$ cat src/rtl/dac_cfg_sequencer.sv
// rtl/dac_cfg_sequencer.sv - steps a sync-read table of 72-bit DAC words into the dac_spi serializer
// Optional WAIT_END timeout with sticky cfg_err: define DAC_CFG_TIMEOUT_EN.
module dac_cfg_sequencer #(
  parameter int NUM_WORDS      = 8,
  parameter int ADDR_W         = 7,
  parameter int GAP_CYCLES     = 4,
  parameter int TIMEOUT_CYCLES = 200
) (
  input  logic              clk_20mhz_in,
  input  logic              spi_rst_in,
  input  logic              cfg_start,
  output logic [ADDR_W-1:0] tbl_addr,
  input  logic [71:0]       tbl_data,
  output logic              spi_start,
  output logic [71:0]       spi_data_in,
  input  logic              spi_end,
  output logic              cfg_busy,
  output logic              cfg_done,
  output logic              cfg_err,
  output logic [ADDR_W-1:0] word_idx
);

  typedef enum logic [2:0] {
    S_IDLE, S_FETCH, S_LATCH, S_START, S_WAIT_END, S_GAP, S_DONE, S_ERR
  } state_t;

  localparam logic [ADDR_W-1:0] LAST_IDX = ADDR_W'(NUM_WORDS - 1);
  localparam logic [7:0]        GAP_LAST = 8'(GAP_CYCLES);

  if (NUM_WORDS < 1 || NUM_WORDS > 128 || (1 << ADDR_W) < NUM_WORDS ||
      GAP_CYCLES < 0 || GAP_CYCLES > 255 || TIMEOUT_CYCLES < 1) begin : g_param_check
    $error("dac_cfg_sequencer: illegal parameter set");
  end

  state_t     state;
  logic [7:0] gap_cnt;

`ifdef DAC_CFG_TIMEOUT_EN
  localparam int              TO_W    = $clog2(TIMEOUT_CYCLES + 1);
  localparam logic [TO_W-1:0] TO_LAST = TO_W'(TIMEOUT_CYCLES - 1);
  logic [TO_W-1:0] to_cnt;
  logic            err_q;
  assign cfg_err = err_q;
`else
  assign cfg_err = 1'b0;
`endif

  always_ff @(posedge clk_20mhz_in or posedge spi_rst_in) begin
    if (spi_rst_in) begin
      state       <= S_IDLE;
      tbl_addr    <= '0;
      word_idx    <= '0;
      spi_start   <= 1'b0;
      spi_data_in <= '0;
      cfg_busy    <= 1'b0;
      cfg_done    <= 1'b0;
      gap_cnt     <= '0;
`ifdef DAC_CFG_TIMEOUT_EN
      to_cnt      <= '0;
      err_q       <= 1'b0;
`endif
    end else begin
      spi_start <= 1'b0;
      cfg_done  <= 1'b0;
      case (state)
        S_IDLE: begin
          if (cfg_start) begin
            word_idx <= '0;
            tbl_addr <= '0;
            cfg_busy <= 1'b1;
            state    <= S_FETCH;
`ifdef DAC_CFG_TIMEOUT_EN
            err_q    <= 1'b0;
`endif
          end
        end
        // Table has one clock of read latency; tbl_addr was set on the way in.
        S_FETCH: state <= S_LATCH;
        S_LATCH: begin
          spi_data_in <= tbl_data;
          spi_start   <= 1'b1;
          state       <= S_START;
        end
        S_START: begin
          state <= S_WAIT_END;
`ifdef DAC_CFG_TIMEOUT_EN
          to_cnt <= '0;
`endif
        end
        S_WAIT_END: begin
          if (spi_end) begin
            gap_cnt <= '0;
            state   <= S_GAP;
          end
`ifdef DAC_CFG_TIMEOUT_EN
          else if (to_cnt == TO_LAST) begin
            err_q    <= 1'b1;
            cfg_busy <= 1'b0;
            state    <= S_ERR;
          end else begin
            to_cnt <= to_cnt + 1'b1;
          end
`endif
        end
        // Gap spans GAP_CYCLES+1 clocks so a zero gap still leaves after one clock.
        S_GAP: begin
          if (gap_cnt == GAP_LAST) begin
            if (word_idx == LAST_IDX) begin
              cfg_done <= 1'b1;
              state    <= S_DONE;
            end else begin
              word_idx <= word_idx + 1'b1;
              tbl_addr <= word_idx + 1'b1;
              state    <= S_FETCH;
            end
          end else begin
            gap_cnt <= gap_cnt + 1'b1;
          end
        end
        S_DONE: begin
          cfg_busy <= 1'b0;
          state    <= S_IDLE;
        end
        S_ERR:   state <= S_IDLE;
        default: state <= S_IDLE;
      endcase
    end
  end

endmodule

$ cat config.mk
export PLATFORM = ihp-sg13g2
export DESIGN_NAME = dac_cfg_sequencer
export DESIGN_NICKNAME = d
export VERILOG_FILES = /design/src/rtl/dac_cfg_sequencer.sv
export SDC_FILE = /design/constraint.sdc
export NUM_CORES = 1
export LEC_CHECK = 0
export BUFFER_PORTS_ARGS = -buffer_cell sg13g2_buf_2
export CAP_MARGIN = 20
export CORE_ASPECT_RATIO = 0.7
export CORE_MARGIN = 20
export CORE_UTILIZATION = 45
export DETAILED_ROUTE_END_ITERATION = 10
export PLACE_DENSITY = 0.81
export SLEW_MARGIN = 40
export SYNTH_ARGS = -nofsm -noshare
export SYNTH_HDL_FRONTEND = slang
export SYNTH_SLANG_ARGS = --single-unit
$ cat constraint.sdc
create_clock -name clk_20mhz_in -period 6.1 [get_ports clk_20mhz_in]
set_input_delay 1.83 -clock clk_20mhz_in [delete_from_list [all_inputs] [get_ports clk_20mhz_in]]
set_output_delay 1.83 -clock clk_20mhz_in [all_outputs]
set_load 0.02 [all_outputs]
Word-level counts from Yosys, hierarchy flattened
Cells that the tools add are included.
{"block": "totals", "output_inout_bits": 90, "in_bits": 76, "ff_bits": 93}
{"block": "classes", "addsub": 2, "eq_ne": 14, "mux": 18, "reduce_logical": 9}
{"cell": "$mux 7", "n": 3}
{"cell": "$pmux 3 s7", "n": 1}
{"cell": "$mux 8", "n": 2}
{"cell": "$pmux 8 s2", "n": 1}
{"cell": "$pmux 7 s2", "n": 1}
{"cell": "$eq 3x3->1 const B", "n": 4}
{"cell": "$mux 3", "n": 4}
{"cell": "$ne 2x2->1 const B", "n": 5}
{"cell": "$add 8x1->8 const B", "n": 1}
{"cell": "$eq 8x3->1 const B", "n": 1}
{"cell": "$add 7x1->7 const B", "n": 1}
{"cell": "$eq 7x3->1 const B", "n": 1}
{"cell": "$eq 3x2->1 const B", "n": 2}
{"cell": "$reduce_and 3->1", "n": 2}
{"cell": "$reduce_bool 2->1", "n": 3}
{"cell": "$mux 1", "n": 5}
{"cell": "$reduce_and 4->1", "n": 1}
{"cell": "$eq 3x1->1 const B", "n": 1}
{"cell": "$logic_not 3->1", "n": 1}
{"cell": "$pmux 1 s2", "n": 1}
{"cell": "$reduce_and 2->1", "n": 1}
{"cell": "$reduce_or 2->1", "n": 1}

Depth between registers and ports, before layout
Gate-level depths: netlist of the first run.
{"block": "depth", "word_depth": 4, "depth_mapped": 7, "depth_no_buf": 5}

Worst setup path after synthesis of the first run
OpenSTA, ideal clock, no wires.
{"block": "synth_timing", "path_kind": "input to register", "start": "in cfg_start", "end": "reg word_idx[1]", "arrival_time_ns": 2.277, "setup_slack_ns": 3.704, "cell_stages": 5, "t_required_ns": 5.981, "n_path_buf": 1, "cell_sequence": "nand2_1 -> a221oi_1 -> buf_2 -> o21ai_1 -> a21o_1"}
{"block": "synth_via", "elab_chain_len": 2}
{"element": "from (decl)", "line": "11", "source": "input logic cfg_start,"}
{"element": "$ne 2x2->1 (no source line)"}
{"element": "$reduce_and 4->1 (no source line)"}
{"element": "to (signal assigned)", "line": "112", "source": "word_idx <= word_idx + 1'b1;"}
{"element": "to (decl)", "line": "20", "source": "output logic [ADDR_W-1:0] word_idx"}
No other way between the ends.
A chain may end at the register's enable or synchronous reset.

==> flow_metrics.py, run 1 <==
metrics = {
    "synthesis": {
        "synth_fp_nets": 362,
        "yosys_warnings": 1,
        "synth_top_area_share_pct": 65.0,
        "synth.distinct_cells": 30,
        "synth_area_leaders": "dfrbpq_1 (65%), mux2_1 (19%), o21ai_1 (2.1%), nand2_1 (1.3%), a21oi_1 (1.3%)",
        "synth_top_cell_by_area": "dfrbpq_1",
        "ys_ff_latch": 93,
        "yosysSeqAreaShare_pct": 65.0,
        "synth.avg_cell_area_um2": 24.5,
        "netlist_instances": 286,
        "synth_area_um2": 7010,
    },
    "cts": {
        "cts_setup_buffers": 0,
        "hold_buffers": 0,
        "clk_latency_ps": 290,
        "cts_tree": "done",
        "cts.repair.resized": 0,
        "cts.path.max_buffers": 2,
        "cts-root-buf": "buf_8",
        "clkTransAtPathRegs_ps": 30,
        "cts_buffers": 17,
        "cts_sinks": 93,
        "ctsHtreeMaxLevel": 4,
    },
    "setup_path": {
        "end_kind": "asynchronous set/reset pin",
        "startpoint": "spi_rst_in",
        "crit_required_ps": 6210,
        "r2r-end": "spi_data_in[15]",
        "cpMaxStageDelayCell": "buf_1",
        "max_stage_delay_ps": 250,
        "cp-endpoint": "spi_data_in[19]",
        "cp-start-kind": "input port",
        "worstRegToRegCells": 7,
        "crit_path_max_fanout": 8,
        "worst-setup-path-type": "input port to asynchronous set/reset pin",
        "cp.arrival_ps": 2750,
        "crit_chain": "buf_2, inv_1, buf_1, buf_1, buf_1",
        "r2r_slack_ps": 4100,
        "reg2reg_from": "state[1]",
        "crit_top_cell": "buf_1",
    },
    "timing": {
        "hold_slack_ps": 304,
        "drv_fanout": 1,
        "setup_ws_ps": 3460,
        "rsz0062_at_grt": "no",
        "finalClockSkew_ps": 5.27,
        "maxSlewHeadroom_pct": 79.9,
        "max_freq_mhz": 378,
        "min_period_ps": 2640,
        "setup_tns_ps": 0,
        "fin_crit_sh_pct": 43.4,
        "hold_violations": 0,
        "worst_slew_pin_slew_ps": 503,
        "final_max_slew_viol_count": 0,
        "setup_viol": 0,
    },
    "pwr": {
        "peakVddDrop_mv": 2.12,
        "p_clk_share_pct": 21.9,
        "leakagePower_nw": 412,
        "power.density_nw_per_um2": 281,
        "seqPwrFrac_pct": 50.5,
        "total_power_mw": 2.60,
        "swShare_pct": 24.8,
        "switchingPower_mw": 0.647,
        "p_int_mw": 1.96,
        "p_comb_share_pct": 27.6,
    },
    "flow_run": {
        "drv_cap": 0,
    },
    "final_layout": {
        "final_cell_area_um2": 9280,
        "fin_util_pct": 63.4,
        "mostFrequentLayoutCell": "buf_2",
        "most-common-layout-cells": "buf_2 (164), dfrbpq_1 (93), mux2_1 (74)",
        "drive_above_1_share_pct": 38.6,
        "stdcell_count": 477,
        "synthToLayoutAreaGrowth_pct": 32.3,
        "nets": 552,
        "n_antenna_cell": 0,
    },
    "placed_design": {
        "numPortBuffers": 164,
        "dp.cells": 457,
        "dpl.hpwl_um": 12300,
        "place_congestion": 0.599,
        "post-place-ws_ps": 3160,
        "place_area_um2": 8510,
    },
    "global_route": {
        "grt_overflow": 0,
        "grt_max_degree": 17,
        "grt_use_total_pct": 7.41,
        "antenna_found_initial": 0,
        "grt_pass1_wl_um": 22800,
        "grt_pass1_vias": 3144,
    },
    "floorplan": {
        "dieArea_um2": 27300,
        "tapCellCount": 0,
        "die_h_um": 144,
        "initial_core_util_pct": 47.9,
        "core_area_um2": 14600,
        "fp-row-count": 26,
        "ios": 166,
        "dieWidth_um": 189,
    },
    "route": {
        "wirelength_um": 15100,
        "via_per_inst": 5.77,
        "wl_per_cell_um": 31.7,
        "first_pass_iters": 4,
        "drt-initial-drc-count": 103,
        "vias": 2750,
        "ant_nets": 0,
        "drc": 0,
    },
    "status": {
        "violations": "max-fanout violations",
        "status": "complete, but fails checks",
    },
    "hold_path": {
        "hold_class": "register to register",
    },
}
registers in the layout, indices dropped and copies added (netlist names):
name and flops:
spi_start 1, gap_cnt 8, cfg_busy 1, spi_data_in 72, cfg_done 1, state 3
word_idx 7
worst max-delay path, delay by kind of cell:
kind | cells | cell delay (ps)
buffers and inverters | 5 | 930
final cells by class:
class | instances | area [um2]
Fill cell | 703 | 5350
Sequential cell | 93 | 4560
Multi-Input combinational cell | 163 | 2210
Timing Repair Buffer | 192 | 1690
Clock buffer | 17 | 749
Inverter | 8 | 43.5
Clock inverter | 3 | 16.3
Tie cell | 1 | 7.26
cells in the mapped netlist, drive strengths merged:
master,n
nand2,13
tielo,1
a221oi,3
nand3,4
dfrbpq,93
a21o,5
xnor2,1
o21ai,16
or2,3
xor2,2
a21oi,10
or4,1
nor3,4
buf,21
inv,8
nand2b,2
nor2b,4
and4,3
nor4,2
nand4,2
and2,4
a22oi,1
nor2,9
mux2,74
logic make-up (layout without fill, tap and decap cells):
group                     Yosys count  in the layout  share of synthesized area (%)
xor gates and xnor gates            3              3                          0.621
muxes                              74             74                           19.2
buffers and inverters              29            220                           3.34
other                               1              1                          0.104
AOI/OAI and AO/OA                  35             35                           5.05
and+or+nand+nor                    51             51                           6.73
DFF                                93             93                           65.0
routing by layer:
| layer | global-route usage (%) | routed length [um] | vias up |
|---|---|---|---|
| Metal1 | - | - | 1449 |
| Metal4 | 0 | 136 | 0 |
| Metal2 | 17.3 | 7580 | 1270 |
| Metal3 | 12.8 | 7380 | 31 |
| Metal5 | 0 | 0 | - |
power by group through the flow:
stage                     combinational (mW)  clock [mW]  sequential [mW]
after detailed placement               0.732           0             1.32
after global routing                   0.778       0.601             1.34
after global placement                 0.718           0             1.32
final                                  0.718       0.570             1.31
after floorplan                        0.318           0             1.44
after CTS                              0.732       0.579             1.32
worst min-delay path by stage:
| stage | from | end | slack [ps] | cells after the start |
|---|---|---|---|---|
| floorplan | gap_cnt[3] | gap_cnt[3] | 270 | 2 |
| global placement | gap_cnt[3] | gap_cnt[3] | 290 | 2 |
| detailed placement | gap_cnt[3] | gap_cnt[3] | 300 | 2 |
| CTS | gap_cnt[3] | gap_cnt[3] | 310 | 2 |
| global route | spi_data_in[36] | spi_data_in[36] | 330 | 1 |
| finish | gap_cnt[3] | gap_cnt[3] | 300 | 2 |
Power figures use the tool's default switching activity.
==> inputs of run 2 (changes only) <==
--- a/config.mk
+++ b/config.mk
@@ -5,13 +5,14 @@
 export SDC_FILE = /design/constraint.sdc
 export NUM_CORES = 1
 export LEC_CHECK = 0
+export ABC_AREA = 1
 export BUFFER_PORTS_ARGS = -buffer_cell sg13g2_buf_2
 export CAP_MARGIN = 20
 export CORE_ASPECT_RATIO = 0.7
 export CORE_MARGIN = 20
 export CORE_UTILIZATION = 45
 export DETAILED_ROUTE_END_ITERATION = 10
-export PLACE_DENSITY = 0.81
+export PLACE_DENSITY = 0.84
 export SLEW_MARGIN = 40
 export SYNTH_ARGS = -nofsm -noshare
 export SYNTH_HDL_FRONTEND = slang
==> constraint.sdc (replaced) <==
create_clock -name clk_20mhz_in -period 2.4 [get_ports clk_20mhz_in]
set_input_delay 0.72 -clock clk_20mhz_in [delete_from_list [all_inputs] [get_ports clk_20mhz_in]]
set_output_delay 0.72 -clock clk_20mhz_in [all_outputs]
set_load 0.02 [all_outputs]
==> run 2 against run 1 <==
  * The flow still finishes with violations (max-fanout violations)
  * Synthesized cell count up 11%
  * Combinational power rose to 2.6 times the previous value
  * Final area rose by 1.7%
  * Core utilization shrank 1.7 points
  * Global-route usage grew 0.12 points
  * First-iteration DRC count is 3.9% higher
  * Sequential share of layout area is 0.83 points lower
  * Sequential power increased to 2.5 times the previous value
  * Final cell count grew 8.2%
  * Synthesized area increased by 1.3%
  * Die area up 1.0%
  * Critical path type is now register to register
  * Highest routed layer unchanged
==> flow_metrics.py, run 2 <==
metrics = {
    "status": {
        "status": "complete, but fails checks",
        "violations": "max-fanout violations",
    },
    "setup_path": {
        "crit_top_cell": "buf_1",
        "end_kind": "register",
        "crit_family": "simple AND/OR/NAND/NOR gates",
        "worstRegToRegCells": 8,
        "worst-setup-path-type": "register to register",
        "crit_required_ps": 2560,
        "crit_path_max_fanout": 8,
        "cp.arrival_ps": 1570,
        "max_stage_delay_ps": 270,
        "cp-start-kind": "register",
        "r2r_slack_ps": 990,
        "cpMaxStageDelayCell": "nand3_1",
        "r2r-end": "word_idx[1]",
        "reg2reg_from": "state[0]",
        "crit_chain": "nand3_1, inv_4, buf_1, nor2_2, a21oi_2, nand2_2, buf_1, o21ai_1",
        "worst-path-buf-inv": 3,
    },
    "global_route": {
        "grt_pass1_wl_um": 23300,
        "grt_use_total_pct": 7.53,
        "antenna_found_initial": 0,
        "grt_max_degree": 17,
        "grt_pass1_vias": 3122,
        "grt_overflow": 0,
    },
    "route": {
        "wirelength_um": 15500,
        "drt-initial-drc-count": 107,
        "ant_nets": 0,
        "first_pass_iters": 4,
        "vias": 2862,
        "drc": 0,
        "via_per_inst": 5.55,
        "wl_per_cell_um": 30.0,
    },
    "cts": {
        "clk_latency_ps": 290,
        "cts_buffers": 17,
        "cts-root-buf": "buf_8",
        "ctsHtreeMaxLevel": 4,
        "cts.path.max_buffers": 2,
        "cts_sinks": 93,
        "cts_setup_buffers": 0,
        "hold_buffers": 0,
        "clkTransAtPathRegs_ps": 30,
        "cts_tree": "done",
        "cts.repair.resized": 0,
    },
    "final_layout": {
        "most-common-layout-cells": "buf_2 (164), dfrbpq_1 (93), mux2_1 (72)",
        "drive_above_1_share_pct": 37.0,
        "synthToLayoutAreaGrowth_pct": 32.9,
        "nets": 591,
        "largest_reg_flops": 72,
        "largest-register": "spi_data_in",
        "final_cell_area_um2": 9430,
        "reg_top3": "spi_data_in: 72 flops, gap_cnt: 8 flops, word_idx: 7 flops",
        "stdcell_count": 516,
        "n_antenna_cell": 0,
        "mostFrequentLayoutCell": "buf_2",
        "fill_cells": 749,
    },
    "pwr": {
        "total_power_mw": 6.66,
        "peakVddDrop_mv": 6.90,
        "power.density_nw_per_um2": 706,
        "leakagePower_nw": 442,
    },
    "timing": {
        "rsz0062_at_grt": "no",
        "min_period_ps": 1410,
        "hold_violations": 0,
        "worst_slew_pin_slew_ps": 258,
        "setup_tns_ps": 0,
        "max_freq_mhz": 708,
        "final_max_slew_viol_count": 0,
        "setup_viol": 0,
        "finalClockSkew_ps": 7.40,
        "fin_crit_sh_pct": 58.9,
        "maxSlewHeadroom_pct": 89.7,
        "drv_fanout": 1,
    },
    "floorplan": {
        "tapCellCount": 0,
        "ios": 166,
        "dieWidth_um": 190,
        "fp-row-count": 27,
        "initial_core_util_pct": 46.5,
        "core_area_um2": 15300,
        "die_h_um": 145,
        "dieArea_um2": 27600,
    },
    "synthesis": {
        "yosysSeqAreaShare_pct": 64.2,
        "synth.avg_cell_area_um2": 22.3,
        "synth_top_cell_by_area": "dfrbpq_1",
        "synth_top_area_share_pct": 64.2,
        "synth_area_leaders": "dfrbpq_1 (64%), mux2_1 (18%), nand2_1 (3.7%), o21ai_1 (2.2%), nand3_1 (2.0%)",
        "netlist_instances": 318,
        "yosys_warnings": 1,
        "synth.distinct_cells": 23,
        "synthTopCellsByCount": "dfrbpq_1 (93), mux2_1 (72), nand2_1 (36), inv_1 (19), nor2_1 (19)",
        "synth_area_um2": 7100,
        "yosysMostFrequentCell": "dfrbpq_1",
        "ys_ff_latch": 93,
        "synth_fp_nets": 394,
        "synth_flop_cell": "dfrbpq_1",
    },
    "placed_design": {
        "numPortBuffers": 164,
        "place_area_um2": 8670,
        "dpl.hpwl_um": 12700,
        "place_congestion": 0.596,
        "dp.cells": 496,
    },
    "hold_path": {
        "hold_end": "gap_cnt[6]",
        "whs_path_depth": 2,
        "hold_start": "gap_cnt[6]",
        "hold_class": "register to register",
    },
    "flow_run": {
        "drv_cap": 0,
    },
}
run 2: how the worst max path moves through the flow:
stage	slack [ps]	cells after the start	end	startpoint
after floorplan	660	1	cfg_busy	spi_rst_in
after global placement	930	6	word_idx[0]	cfg_start
after detailed placement	880	4	spi_data_in[49]	spi_rst_in
after CTS	970	1	tbl_addr[4]	word_idx[4]
after global routing	850	8	word_idx[2]	state[0]
final	990	8	word_idx[1]	state[0]
run 2: cell type report:
class	instances	area, um2	area share, %
Sequential cell	93	4560	48.3
Multi-Input combinational cell	184	2250	23.9
Timing Repair Buffer	197	1730	18.3
Clock buffer	17	749	7.94
Inverter	21	127	1.35
Clock inverter	3	16.3	0.173
Tie cell	1	7.26	0.0769
run 2: worst register-to-register path: stages (launching register included):
cell	delay, ps
dfrbpq_1	240
nand3_1	270
inv_4	80
buf_1	170
nor2_2	80
a21oi_2	90
nand2_2	100
buf_1	150
o21ai_1	110
run 2: per-stage QoR:
stage / hold WS (ps) / util [%] / setup slack, ps
floorplan: 273 / - / 660
global placement: 284 / 56.7 / 929
detailed placement: 293 / 56.7 / 878
CTS: 301 / 61.7 / 969
global route: 326 / 61.7 / 855
finish: 301 / 61.7 / 987
run 2: metal layers:
metal	vias up	wire length (um)	GRT usage, %
Metal3	48	7140	12.3
Metal1	1536	-	-
Metal4	0	203	0
Metal5	-	0	0
Metal2	1278	8150	18.5
run 2: cells by family (layout without fill, tap and decap cells):
kind of cell           after synthesis  count (layout)  share of synthesized area, %
AO/OA/AOI/OAI                       24              24                          3.19
XOR/XNOR                             1               1                         0.204
buffers and inverters               40             238                          4.04
flip-flops                          93              93                          64.2
multiplexers                        72              72                          18.4
other                                1               1                         0.102
AND/OR/NAND/NOR                     87              87                          9.91
run 2: report_power, final:
| group | switching [mW] | internal [mW] | total, mW |
|---|---|---|---|
| logic | 0.974 | 0.927 | 1.90 |
| registers | 0.257 | 3.05 | 3.31 |
| clock network | 0.452 | 1.00 | 1.45 |
| total | 1.68 | 4.98 | 6.66 |
==> inputs of run 3 (changes only) <==
==> constraint.sdc (replaced) <==
create_clock -name clk_20mhz_in -period 1.14 [get_ports clk_20mhz_in]
set_input_delay 0.342 -clock clk_20mhz_in [delete_from_list [all_inputs] [get_ports clk_20mhz_in]]
set_output_delay 0.342 -clock clk_20mhz_in [all_outputs]
set_load 0.02 [all_outputs]
==> run 3 against run 2 <==
  * The flow still finishes with violations (max-fanout violations)
  * Setup slack worse by 920 ps
  * Register-to-register slack worse by 920 ps
  * Sequential power increased by 110%
  * Critical path depth fell by 6
  * Final cell count increased by 3.5%
  * Routed wire length rose by 0.99%
  * Critical endpoint is now word_idx[0]
==> flow_metrics.py, run 3 (synthesis results as in run 2) <==
metrics = {
    "status": {
        "status": "complete, but fails checks",
        "violations": "max-fanout violations",
    },
    "final_layout": {
        "largest_reg_flops": 72,
        "largest-register": "spi_data_in",
        "nets": 609,
        "n_antenna_cell": 0,
        "mostFrequentLayoutCell": "buf_2",
        "fill_cells": 720,
        "reg_top3": "spi_data_in: 72 flops, gap_cnt: 8 flops, word_idx: 7 flops",
        "stdcell_count": 534,
        "most-common-layout-cells": "buf_2 (184), dfrbpq_1 (91), mux2_1 (72)",
        "synthToLayoutAreaGrowth_pct": 36.5,
        "drive_above_1_share_pct": 41.8,
    },
    "route": {
        "first_pass_iters": 4,
        "wirelength_um": 15700,
        "drt-initial-drc-count": 124,
        "wl_per_cell_um": 29.3,
        "via_per_inst": 5.52,
        "ant_nets": 0,
        "vias": 2950,
        "drc": 0,
    },
    "timing": {
        "setup_viol": 0,
        "hold_slack_ps": 243,
        "min_period_ps": 1080,
        "hold_violations": 0,
        "finalClockSkew_ps": 4.48,
        "fin_crit_sh_pct": 94.4,
        "setup_tns_ps": 0,
        "final_max_slew_viol_count": 0,
        "drv_fanout": 1,
        "rsz0062_at_grt": "no",
        "setup_ws_ps": 64.0,
        "max_freq_mhz": 929,
        "worst_slew_pin_slew_ps": 216,
        "maxSlewHeadroom_pct": 91.4,
    },
    "global_route": {
        "grt_use_total_pct": 7.51,
        "antenna_found_initial": 0,
        "grt_max_degree": 17,
        "grt_pass1_wl_um": 23500,
        "grt_pass1_vias": 3265,
        "grt_overflow": 0,
    },
    "setup_path": {
        "end_kind": "primary output",
        "worst-setup-path-type": "register to primary output",
        "cp-start-kind": "register",
        "crit_path_max_fanout": 5,
        "crit_required_ps": 800,
        "cp.arrival_ps": 730,
    },
    "pwr": {
        "leakagePower_nw": 433,
        "seqPwrFrac_pct": 48.9,
        "p_comb_share_pct": 29.5,
        "power.density_nw_per_um2": 1470,
        "p_int_mw": 10.6,
        "switchingPower_mw": 3.61,
        "p_clk_share_pct": 21.6,
        "total_power_mw": 14.3,
        "swShare_pct": 25.3,
        "peakVddDrop_mv": 10.6,
    },
    "floorplan": {
        "tapCellCount": 0,
        "fp-row-count": 27,
        "initial_core_util_pct": 46.5,
        "core_area_um2": 15300,
        "die_h_um": 145,
        "dieWidth_um": 190,
        "ios": 166,
        "dieArea_um2": 27600,
    },
    "cts": {
        "cts.path.max_buffers": 2,
        "cts_sinks": 93,
        "cts-root-buf": "buf_8",
        "hold_buffers": 0,
        "ctsHtreeMaxLevel": 4,
        "cts_buffers": 17,
        "clkTransAtPathRegs_ps": 30,
        "cts_tree": "done",
        "clk_latency_ps": 290,
    },
    "placed_design": {
        "place_congestion": 0.580,
        "dpl.hpwl_um": 12800,
        "post-place-ws_ps": -54.7,
        "numPortBuffers": 164,
        "dp.cells": 513,
    },
    "flow_run": {
        "drv_cap": 0,
    },
    "hold_path": {
        "hold_class": "input port to register",
    },
}
run 3: changes by cell type in the layout (fill, tap and decap cells not counted), moves of 2 or more:
cell	before	now
dfrbpq_1	93	91
nor2_1	19	16
nor2_2	2	5
dfrbpq_2	0	2
buf_2	164	184
buf_1	33	27
nor3_2	0	2
buf_8	1	4
nor3_1	4	2
run 3: power by group through the flow:
| stage | sequential, mW | clock [mW] | combinational [mW] |
|---|---|---|---|
| 6_report | 6.98 | 3.08 | 4.20 |
| 5_1_grt | 7.08 | 3.24 | 4.48 |
| 4_1_cts | 6.97 | 3.13 | 4.22 |
| 3_5_place_dp | 6.99 | 0 | 4.18 |
| 3_3_place_gp | 6.95 | 0 | 4.08 |
| 2_1_floorplan | 7.63 | 0 | 1.78 |
run 3: critical path: stages, from the launching register on:
cell	delay, ps
dfrbpq_1	190
buf_1	130
buf_2	130
run 3: worst paths after layout:
path,startpoint,to,slack [ps],cells after the start
worst max register to register,state[1],state[0],70,9
max in group asynchronous,spi_rst_in,spi_data_in[68],520,4
worst max-delay path,word_idx[0],word_idx[0],60,2
min in group asynchronous,spi_rst_in,gap_cnt[5],390,3
worst min register to register,gap_cnt[7],gap_cnt[7],300,2
worst min-delay path,tbl_data[3],spi_data_in[3],240,2
run 3: repair_timing:
item | CTS | global route
gates resized for setup | 1 | 10
setup endpoints to repair | 42 | 47
setup buffers | 0 | 1
pin swaps | 0 | 1
run 3: metal layers:
layer	up-vias	routed length (um)	global-route usage, %
Metal1	1569	-	-
Metal2	1349	7960	17.7
Metal3	32	7580	12.9
Metal4	0	112	0
Metal5	-	0	0
run 3: per-stage QoR:
step | instance area (um2) | util (%)
6_report | 9690 | 63.4
3_3_place_gp | 8880 | 58.1
5_1_grt | 9690 | 63.4
2_1_floorplan | 7110 | -
3_5_place_dp | 8880 | 58.1
4_1_cts | 9650 | 63.1
run 3: cell type report:
type | instances | area (um2) | area share, %
clock inverters | 3 | 16.3 | 0.168
tie cells | 1 | 7.26 | 0.0749
multi-input cells | 184 | 2280 | 23.5
clock buffers | 17 | 749 | 7.73
repair buffers | 215 | 1950 | 20.1
flip-flops and latches | 93 | 4560 | 47.0
inverters | 21 | 131 | 1.35
